File: src/rtl/ascii2symbol_decoder.sv
// ascii2symbol_decoder: ASCII byte stream to calculator symbol codes through a small FWFT FIFO (option: A2S_LOWERCASE_FOLD_EN)
`ifndef P_SYMBOL_CODE_WIDTH
`define P_SYMBOL_CODE_WIDTH 6
`endif
`ifndef P_SYMBOL_ZERO
`define P_SYMBOL_ZERO 0
`endif
`ifndef P_SYMBOL_A
`define P_SYMBOL_A 10
`endif
`ifndef P_SYMBOL_PLUS
`define P_SYMBOL_PLUS 36
`endif
`ifndef P_SYMBOL_MINUS
`define P_SYMBOL_MINUS 37
`endif
`ifndef P_SYMBOL_MULTIPLE
`define P_SYMBOL_MULTIPLE 38
`endif
`ifndef P_SYMBOL_SLASH
`define P_SYMBOL_SLASH 39
`endif
`ifndef P_SYMBOL_EQUAL
`define P_SYMBOL_EQUAL 40
`endif
`ifndef P_SYMBOL_COMMA
`define P_SYMBOL_COMMA 41
`endif
`ifndef P_SYMBOL_POINT
`define P_SYMBOL_POINT 42
`endif
`ifndef P_SYMBOL_SPACE
`define P_SYMBOL_SPACE 43
`endif
`ifndef P_SYMBOL_QUOTES
`define P_SYMBOL_QUOTES 44
`endif
`ifndef P_SYMBOL_ENTER
`define P_SYMBOL_ENTER 45
`endif
module ascii2symbol_decoder #(
    parameter int P_SYMBOL_WIDTH_A2S = `P_SYMBOL_CODE_WIDTH,
    parameter int P_FIFO_AW          = 2
) (
    input  logic                          CLK,
    input  logic                          RESET_N,
    input  logic [7:0]                    ASCII_CODE,
    input  logic                          ASCII_VALID,
    output logic                          ASCII_READY,
    output logic [P_SYMBOL_WIDTH_A2S-1:0] SYMBOL_CODE,
    output logic                          SYMBOL_VALID,
    input  logic                          SYMBOL_READY,
    output logic                          ERROR,
    output logic [7:0]                    ERROR_CODE,
    output logic [P_FIFO_AW:0]            FIFO_COUNT
);
    localparam int DEPTH = 2 ** P_FIFO_AW;
    typedef logic [P_SYMBOL_WIDTH_A2S-1:0] sym_t;
    typedef enum logic {S_NORMAL, S_AFTER_CR} state_t;
    state_t state_q, state_d;
    logic [P_FIFO_AW:0] count_q, count_d;
    logic [P_FIFO_AW-1:0] wr_ptr_q, wr_ptr_d, rd_ptr_q, rd_ptr_d;
    logic err_q, err_d;
    logic [7:0] err_code_q, err_code_d;
    sym_t mem_q [DEPTH];
    sym_t sym;
    logic mapped, accept, lf_merge, push, pop;
    assign ASCII_READY  = count_q != (P_FIFO_AW+1)'(DEPTH);
    assign SYMBOL_VALID = count_q != '0;
    assign SYMBOL_CODE  = SYMBOL_VALID ? mem_q[rd_ptr_q] : '0;
    assign ERROR        = err_q;
    assign ERROR_CODE   = err_code_q;
    assign FIFO_COUNT   = count_q;
    assign accept       = ASCII_VALID && ASCII_READY;
    assign lf_merge     = state_q == S_AFTER_CR && ASCII_CODE == 8'h0A;
    assign push         = accept && mapped && !lf_merge;
    assign pop          = SYMBOL_VALID && SYMBOL_READY;
    // Combinational byte-to-symbol map; digits and letters rely on contiguous symbol codes
    always_comb begin
        sym    = '0;
        mapped = 1'b1;
        if (ASCII_CODE >= 8'h30 && ASCII_CODE <= 8'h39)
            sym = sym_t'(`P_SYMBOL_ZERO + int'(ASCII_CODE) - 'h30);
        else if (ASCII_CODE >= 8'h41 && ASCII_CODE <= 8'h5A)
            sym = sym_t'(`P_SYMBOL_A + int'(ASCII_CODE) - 'h41);
`ifdef A2S_LOWERCASE_FOLD_EN
        else if (ASCII_CODE >= 8'h61 && ASCII_CODE <= 8'h7A)
            sym = sym_t'(`P_SYMBOL_A + int'(ASCII_CODE) - 'h61);
`endif
        else begin
            case (ASCII_CODE)
                8'h2B:             sym = sym_t'(`P_SYMBOL_PLUS);
                8'h2D:             sym = sym_t'(`P_SYMBOL_MINUS);
                8'h2A:             sym = sym_t'(`P_SYMBOL_MULTIPLE);
                8'h2F:             sym = sym_t'(`P_SYMBOL_SLASH);
                8'h3D:             sym = sym_t'(`P_SYMBOL_EQUAL);
                8'h2C:             sym = sym_t'(`P_SYMBOL_COMMA);
                8'h2E:             sym = sym_t'(`P_SYMBOL_POINT);
                8'h20:             sym = sym_t'(`P_SYMBOL_SPACE);
                8'h22:             sym = sym_t'(`P_SYMBOL_QUOTES);
                8'h0D, 8'h0A, 8'h00: sym = sym_t'(`P_SYMBOL_ENTER);
                default:           mapped = 1'b0;
            endcase
        end
    end
    // Next state: CR tracking for CRLF merge, FIFO bookkeeping, error capture
    always_comb begin
        state_d    = state_q;
        if (accept)
            state_d = ASCII_CODE == 8'h0D ? S_AFTER_CR : S_NORMAL;
        count_d    = count_q + {{P_FIFO_AW{1'b0}}, push} - {{P_FIFO_AW{1'b0}}, pop};
        wr_ptr_d   = push ? wr_ptr_q + P_FIFO_AW'(1) : wr_ptr_q;
        rd_ptr_d   = pop ? rd_ptr_q + P_FIFO_AW'(1) : rd_ptr_q;
        err_d      = accept && !mapped;
        err_code_d = err_d ? ASCII_CODE : err_code_q;
    end
    // Control state with asynchronous flush
    always_ff @(posedge CLK or negedge RESET_N) begin
        if (!RESET_N) begin
            state_q    <= S_NORMAL;
            count_q    <= '0;
            wr_ptr_q   <= '0;
            rd_ptr_q   <= '0;
            err_q      <= 1'b0;
            err_code_q <= 8'h00;
        end else begin
            state_q    <= state_d;
            count_q    <= count_d;
            wr_ptr_q   <= wr_ptr_d;
            rd_ptr_q   <= rd_ptr_d;
            err_q      <= err_d;
            err_code_q <= err_code_d;
        end
    end
    // FIFO storage; contents are don't-care while the count says empty
    always_ff @(posedge CLK) begin
        if (push)
            mem_q[wr_ptr_q] <= sym;
    end
endmodule

File: config.mk
export PLATFORM = ihp-sg13g2
export DESIGN_NAME = ascii2symbol_decoder
export DESIGN_NICKNAME = d
export VERILOG_FILES = /design/src/rtl/ascii2symbol_decoder.sv
export SDC_FILE = /design/constraint.sdc
export NUM_CORES = 1
export LEC_CHECK = 0
export BUFFER_PORTS_ARGS = -buffer_cell sg13g2_buf_2
export CAP_MARGIN = 20
export CORE_UTILIZATION = 58
export DETAILED_ROUTE_END_ITERATION = 16
export PLACE_DENSITY = 0.9
export SLEW_MARGIN = 20
export SYNTH_ARGS = -nofsm -noshare
export SYNTH_HDL_FRONTEND = slang
export SYNTH_SLANG_ARGS = --single-unit
File: constraint.sdc
create_clock -name CLK -period 4.5 [get_ports CLK]
set_input_delay 0.9 -clock CLK [delete_from_list [all_inputs] [get_ports CLK]]
set_output_delay 0.9 -clock CLK [all_outputs]
set_load 0.05 [all_outputs]
==> flow_summary.ini, run 1 <==
[grt]
grt_use_total = 0.07188
grt_pass1_wl_um = 11690
antenna_found_initial = 0
grt_max_degree = 9
first_global_vias = 1875
grt-ovfl-total = 0

[floorplan]
ios = 32
start_util = 0.6027
fp.dieH_um = 120.9
die_area_um2 = 14620
coreArea_um2 = 7105
taps = 0
dieWidth_um = 120.9
rows = 22

[routing]
wirelength_um = 7196
drt_first_pass_iters = 4
drtIter0Drc = 173
num_vias = 1835
wl_metal2_um = 3767
avgViaCountPerCell = 6.117
antenna_left = 0
drc = 0
wl_metal4_um = 158
wl_metal3_um = 3269
wl_per_cell_um = 23.99

[cells_and_area]
synthToLayoutAreaGrowth_pct = 12.92
nNetsFinal = 307
drive_above_1_share = 0.1433
diodes = 0

[hold_path]
hold-path-cell-count = 1
min_path_type = flip-flop to flip-flop
min_from = state_q
whs_endpoint = state_q

[worst_setup_path]
regToRegSetupSlack_ns = 2.86
reg2regPathDepth = 5
reg2reg_to = mem_q[1][3]
critPathLaunchType = primary input
path_buf_inv = 3
worstPathMaxFanout = 8
endpoint_kind = flip-flop
worst-setup-path-type = primary input to flip-flop
crit_required_ns = 4.61
cp.arrival_ns = 2.57
crit_family = simple AND/OR/NAND/NOR gates
crit_slowest_cell = nand4_1
worstReg2RegStart = FIFO_COUNT[1]
worstPathCellList = buf_2 > buf_1 > buf_1 > nor3_1 > a22oi_1 > a21oi_1 > nand3_1 > nand4_1 > mux2_1
worst_path_most_repeated_cell = buf_1
cpPeakStageDelay_ns = 0.50

[yosys]
synthCells = 233
synth_seq_cells = 41
synth_top_cell_area_share = 0.4691
ys.flop_type = dfrbpq_1
ys_types = 29
avgSynthCellArea_um2 = 18.38
ys_warn_count = 1
synth_area_leaders = dfrbpq_1, mux2_1, mux4_1, nand2_1, o21ai_1
netlist_area_um2 = 4282
yosys.area.top_type = dfrbpq_1
synth_seq_area_share = 0.4691

[sta]
post-route-period-util = 0.5476
drv_fanout = 0
setup_tns_ns = 0
timing.final.max_slew_violations = 0
min_period_ns = 2.464
worstMarginPinSlew_ns = 0.5425
rsz0062_at_grt = no
setup_violations = 0
skew_ns = 0.005130
hold_violations = 0
max-slew-margin-rel = 0.7837
max_clock_freq_mhz = 405.8

[cts]
cts_hold_buf = 0
path_clk_slew_ns = 0.05
postCtsSetupBuffers = 0
cts_root_buf = buf_4
cts.repair.resized = 0
clkSinkCount = 41
cts_tree = done
clk_latency_ns = 0.23
numCtsBuffers = 9
cts_max_path_buffers = 2
htree_levels = 3

[status]
outcome = completed

[power]
finalPower_uw = 1163
vdd_ir_drop_max_mv = 2.061
powerDensity_nw_per_um2 = 240.6
p_leak_uw = 0.1673

[place]
gp_congestion = 0.4640
dp_hpwl_um = 5506
port_buffers = 31

[job]
maxCapViolations = 0
-- synthesized netlist by cell type (7+ instances only) --
cell and count:
nand3_1 9, mux2_1 35, dfrbpq_1 41, a21oi_1 9
nor2_1 12, nand2_1 17, nand4_1 8, nor2b_1 11
inv_1 13, nor3_1 7, o21ai_1 12, buf_1 7
-- routing by layer --
layer | GRT usage | part of all wire
Metal2 | 0.1806 | 0.52
Metal3 | 0.1137 | 0.45
Metal4 | 0.0009814 | 0.022
Metal5 | 0 | 0
-- placed cells by master (no fill, tap or decap), types with 2 or more instances in the layout --
master and n:
dfrbpq_1 41, mux2_1 35, buf_2 31, tiehi 24, inv_1 20, nand2_1 17
buf_1 13, nor2_1 12, o21ai_1 12, nor2b_1 11, a21oi_1 9, nand3_1 9
buf_4 9, nand4_1 8, nor3_1 7, and2_1 6, xnor2_1 6, mux4_1 6
a22oi_1 5, a21o_1 5, nand2b_1 4, and4_1 3, and3_1 2
-- final cells by class --
cell class / count / area (um2)
Fill cell: 337 / 2270
Multi-Input combinational cell: 162 / 2038
Sequential cell: 41 / 2009
Timing Repair Buffer: 44 / 375.6
Tie cell: 24 / 174.2
Clock buffer: 9 / 130.6
Inverter: 13 / 70.76
Clock inverter: 7 / 38.10
-- sequential cells by signal (all words and copies together) (netlist names) --
name,cells
mem_q,24
ERROR_CODE,8
wr_ptr_q,2
ERROR,1
FIFO_COUNT,3
rd_ptr_q,2
state_q,1
-- how the worst max path moves through the flow --
stage	from	endpoint	slack [ns]	cells past startpoint
6_report	ASCII_CODE[1]	mem_q[1][3]	2.04	9
4_1_cts	ASCII_CODE[1]	mem_q[1][3]	2.06	9
2_1_floorplan	ASCII_CODE[1]	mem_q[0][3]	2.36	8
3_3_place_gp	ASCII_CODE[0]	mem_q[1][2]	1.84	8
3_5_place_dp	ASCII_CODE[1]	mem_q[1][3]	1.82	9
5_1_grt	ASCII_CODE[1]	mem_q[1][3]	1.83	9
-- logic make-up (layout without fill, tap and decap cells) --
logic type / after synthesis / after routing / share of synthesized area
multiplexers: 41 / 41 / 0.2017
other: 1 / 24 / 0.001695
AND/OR/NAND/NOR: 84 / 84 / 0.1818
XOR/XNOR: 6 / 6 / 0.02034
buffers and inverters: 29 / 73 / 0.05339
AO/OA/AOI/OAI: 31 / 31 / 0.07199
flip-flops: 41 / 41 / 0.4691
-- stage by stage --
stage	setup WS (ns)	hold WS, ns	utilization	area [um2]	cells
after floorplan	2.363	0.2977	-	4449	256
after global placement	1.841	0.3080	0.6568	4667	284
after detailed placement	1.823	0.3101	0.6568	4667	284
after CTS	2.060	0.3227	0.6805	4835	300
after global routing	1.829	0.3316	0.6805	4835	300
final	2.036	0.3196	0.6805	4835	300
-- report_power, final --
part / internal (uW) / total, uW / switching (uW)
Clock: 78.1 / 165 / 86.7
Combinational: 165 / 321 / 157
Sequential: 617 / 677 / 59.6
Total: 860 / 1160 / 303
Note: power is estimated with default switching activity, not from simulation.
==> inputs of run 2 (changes only) <==
clock period = 2.5 ns   (was 4.5 ns; I/O delays follow)
==> run 2 against run 1 <==
  * Worst setup slack got worse by 1.5 ns
  * Final cell count rose by 0.67%
  * Clock power rose by 81%
  * Worst hold slack got worse by 0.0013 ns
  * Clock skew rose by 0.0027 ns
  * Critical path depth fell by 1
  * Die area did not move
==> flow_summary.ini, run 2 (synthesis results as in run 1) <==
[sta]
setup_violations = 0
post-route-period-util = 0.7922
max-slew-margin-rel = 0.7825
min_period_ns = 1.980
hold_violations = 0
rsz0062_at_grt = no
timing.final.max_slew_violations = 0
setup_tns_ns = 0
drv_fanout = 0
skew_ns = 0.007846
worstMarginPinSlew_ns = 0.5454
max_clock_freq_mhz = 504.9

[cells_and_area]
largest_register_ff_count = 24
multiInputGateArea_um2 = 2038
layout_common_cells = dfrbpq_1, mux2_1, buf_2
fillers = 336
final_common_cell = dfrbpq_1
nNetsFinal = 309
top_register = mem_q
synthToLayoutAreaGrowth_pct = 13.26
drive_above_1_share = 0.1424
seq_area_um2 = 2009
fin_util = 0.6826
diodes = 0

[worst_setup_path]
worstPathCellList = buf_2 > buf_1 > inv_1 > mux2_1 > nand4_1 > nand3_1 > nand4_1 > mux2_1
cpPeakStageDelay_ns = 0.50
crit_slowest_cell = nand4_1
cp.arrival_ns = 2.09
crit_family = simple AND/OR/NAND/NOR gates
path_buf_inv = 3
crit_required_ns = 2.61
endpoint_kind = flip-flop
critPathLaunchType = primary input
worst-setup-path-type = primary input to flip-flop
worstPathMaxFanout = 8

[cts]
cts_max_path_buffers = 2
clk_latency_ns = 0.23
cts_tree = done
cts_root_buf = buf_4
postCtsSetupBuffers = 0
cts_hold_buf = 0
htree_levels = 3
path_clk_slew_ns = 0.04
clkSinkCount = 41
numCtsBuffers = 9
cts.repair.resized = 0

[grt]
first_global_vias = 1929
grt_pass1_wl_um = 11890
grt-ovfl-total = 0
antenna_found_initial = 0
grt_max_degree = 9
grt_use_total = 0.07359

[floorplan]
dieWidth_um = 120.9
rows = 22
start_util = 0.6027
taps = 0
fp.dieH_um = 120.9
ios = 32
die_area_um2 = 14620
coreArea_um2 = 7105

[routing]
drc = 0
antenna_left = 0
num_vias = 1875
drt_first_pass_iters = 4
wl_metal3_um = 3236
avgViaCountPerCell = 6.209
wl_metal2_um = 3809
drtIter0Drc = 193
wl_metal4_um = 168
wirelength_um = 7214
wl_per_cell_um = 23.89

[power]
p_leak_uw = 0.1679
vdd_ir_drop_max_mv = 2.575
powerDensity_nw_per_um2 = 432.6

[place]
port_buffers = 31
dp_hpwl_um = 5531
gp_congestion = 0.4650

[job]
maxCapViolations = 0

[status]
outcome = completed

[hold_path]
min_path_type = flip-flop to flip-flop
## run 2: changes by cell type in the layout (fill, tap and decap cells not counted)
cell,delta
buf_1,+2
## run 2: power breakdown
group	internal (uW)	switching, uW
Combinational	297	284
Sequential	1110	108
Clock	141	157
## run 2: routing by layer
metal,part of all wire,up-vias,track usage
Metal1,-,965,-
Metal2,0.53,861,0.1825
Metal3,0.45,49,0.1190
Metal4,0.023,0,0
Metal5,0,-,0
## run 2: cell type report
type                       count  share of cell area
tie                           24             0.03591
clock inverter                 7            0.007856
inverter                      13             0.01459
sequential                    41              0.4141
clock buffer                   9             0.02694
multi-input combinational    162              0.4201
timing repair buffer          46             0.08043
## run 2: stage by stage
step	power [uW]	hold WS [ns]	std cells	setup WS [ns]	instance area (um2)
floorplan	1673	0.2977	256	0.7634	4449
global placement	1798	0.3080	286	0.3746	4681
detailed placement	1816	0.3110	286	0.3135	4681
CTS	2110	0.3224	302	0.5532	4850
global route	2190	0.3326	302	0.3777	4850
finish	2098	0.3182	302	0.5196	4850
## run 2: final timing paths
kind / from / endpoint / slack, ns / depth (start not counted)
worst min-delay path: ERROR_CODE[4] / ERROR_CODE[4] / 0.32 / 1
min in group asynchronous: RESET_N / ERROR_CODE[6] / 0.45 / 1
max in group asynchronous: RESET_N / FIFO_COUNT[1] / 1.50 / 3
worst max-delay path: ASCII_CODE[0] / mem_q[3][4] / 0.52 / 8
worst min register to register: ERROR_CODE[4] / ERROR_CODE[4] / 0.32 / 1
worst max register to register: FIFO_COUNT[1] / mem_q[3][4] / 0.85 / 5
==> inputs of run 3 (changes only) <==
clock period = 2.1 ns   (was 2.5 ns; I/O delays follow)
==> run 3 against run 2 <==
  * Cell area is 0.52% higher
  * Clock power grew 15%
  * Highest routed layer unchanged
  * Flip-flop and latch count unchanged
  * Core utilization increased by 0.36 points
  * Combinational power up 21%
  * Count of clock-buffer cells in the layout is the same
  * Total power increased by 19%
  * Critical endpoint is now mem_q[3][2]
  * Final cell count is 0.99% higher
  * Largest cell class unchanged
  * First-iteration DRC count is 43% higher
  * Global-route usage grew 0.16 points
  * Sequential power increased by 19%
==> flow_summary.ini, run 3 (synthesis results as in run 1) <==
[worst_setup_path]
reg2reg_to = mem_q[3][2]
worst_path_most_repeated_cell = buf_2
crit_required_ns = 2.20
critPathLaunchType = primary input
worstReg2RegStart = FIFO_COUNT[1]
regToRegSetupSlack_ns = 0.48
reg2regPathDepth = 5
worstPathCellList = buf_2 > buf_2 > o21ai_1 > and4_1 > a21oi_1 > nand3_1 > nand4_1 > mux2_1
crit_slowest_cell = nand4_1
endpoint_kind = flip-flop
path_buf_inv = 2
worst-path-stages = 8
crit_family = simple AND/OR/NAND/NOR gates
worstPathMaxFanout = 8
cpPeakStageDelay_ns = 0.47
worst-setup-path-type = primary input to flip-flop
cp.arrival_ns = 1.86

[cells_and_area]
drive_above_1_share = 0.1475
synthToLayoutAreaGrowth_pct = 13.86
diodes = 0
nNetsFinal = 312
top_register = mem_q
fillers = 341
stdcell_area_um2 = 4875
largest_register_ff_count = 24
final_common_cell = dfrbpq_1
layout_common_cells = dfrbpq_1, mux2_1, buf_2
fin_util = 0.6862

[grt]
antenna_found_initial = 0
grt_max_degree = 9
grt-ovfl-total = 0
grt_use_total = 0.07516
first_global_vias = 1895
grt_pass1_wl_um = 12050

[power]
netSwitchingPower_uw = 649.3
p_clk_frac = 0.137
sw_frac_of_total = 0.2600
pwr-share-comb = 0.281
cell_internal_pwr_uw = 1848
p_leak_uw = 0.1649
powerDensity_nw_per_um2 = 512.2
seq_power_share = 0.581
vdd_ir_drop_max_mv = 2.850

[sta]
skew_ns = 0.006748
max_clock_freq_mhz = 570.1
timing.final.max_slew_violations = 0
max-slew-margin-rel = 0.7917
min_period_ns = 1.754
drv_fanout = 0
rsz0062_at_grt = no
post-route-period-util = 0.8353
setup_tns_ns = 0
worstMarginPinSlew_ns = 0.5223
hold_violations = 0
hold-worst-slack_ns = 0.3205
setup_violations = 0

[routing]
wl_metal2_um = 3885
drt_first_pass_iters = 4
num_vias = 1894
drtIter0Drc = 276
drc = 0
wirelength_um = 7471
wl_metal3_um = 3226
avgViaCountPerCell = 6.210
wl_per_cell_um = 24.50
wl_metal4_um = 359
antenna_left = 0

[hold_path]
min_path_type = flip-flop to flip-flop
hold-path-cell-count = 1
whs_endpoint = mem_q[1][3]
min_from = mem_q[1][3]

[place]
gp_congestion = 0.4803
dp_hpwl_um = 5715
place_area_um2 = 4707
port_buffers = 31

[floorplan]
ios = 32
start_util = 0.6027
dieWidth_um = 120.9
coreArea_um2 = 7105
taps = 0
die_area_um2 = 14620
rows = 22
fp.dieH_um = 120.9

[cts]
cts_tree = done
path_clk_slew_ns = 0.04
cts_hold_buf = 0
htree_levels = 3
cts.repair.resized = 0
clk_latency_ns = 0.23
cts_max_path_buffers = 2
clkSinkCount = 41
postCtsSetupBuffers = 0
numCtsBuffers = 9
cts_root_buf = buf_4

[status]
outcome = completed

[job]
maxCapViolations = 0
==> run 3: worst max-delay path by stage <==
stage             startpoint          end  slack (ns)
6_report       ASCII_CODE[1]  mem_q[3][2]        0.35
5_1_grt        ASCII_CODE[0]  mem_q[3][2]        0.22
4_1_cts        ASCII_CODE[1]  mem_q[3][2]        0.36
3_5_place_dp   ASCII_CODE[1]  mem_q[3][2]        0.16
3_3_place_gp   ASCII_CODE[2]  mem_q[3][2]        0.17
2_1_floorplan  ASCII_CODE[1]  mem_q[0][3]        0.44
==> run 3: layer usage <==
| metal | part of all wire | up-vias | global-route usage |
|---|---|---|---|
| Metal5 | 0 | - | 0 |
| Metal4 | 0.048 | 0 | 0.003925 |
| Metal3 | 0.43 | 74 | 0.1115 |
| Metal2 | 0.52 | 846 | 0.1956 |
| Metal1 | - | 974 | - |
==> run 3: cell type report <==
class / count / area, um2 / area share
repair buffers: 49 / 415.5 / 0.08523
clock inverters: 7 / 38.10 / 0.007815
flip-flops and latches: 41 / 2009 / 0.4120
inverters: 13 / 70.76 / 0.01451
clock buffers: 9 / 130.6 / 0.02680
multi-input cells: 162 / 2038 / 0.4179
tie cells: 24 / 174.2 / 0.03573
==> run 3: power by group through the flow <==
stage	combinational [uW]	clock (uW)	sequential [uW]
finish	702	343	1450
global route	753	382	1470
CTS	709	352	1450
detailed placement	705	0	1460
global placement	692	0	1450
floorplan	528	0	1460
==> run 3: metrics by stage <==
step	instances	setup WS (ns)	power (uW)
2_1_floorplan	256	0.4434	1992
3_3_place_gp	289	0.1715	2147
3_5_place_dp	289	0.1632	2170
4_1_cts	305	0.3577	2515
5_1_grt	305	0.2223	2606
6_report	305	0.3458	2497
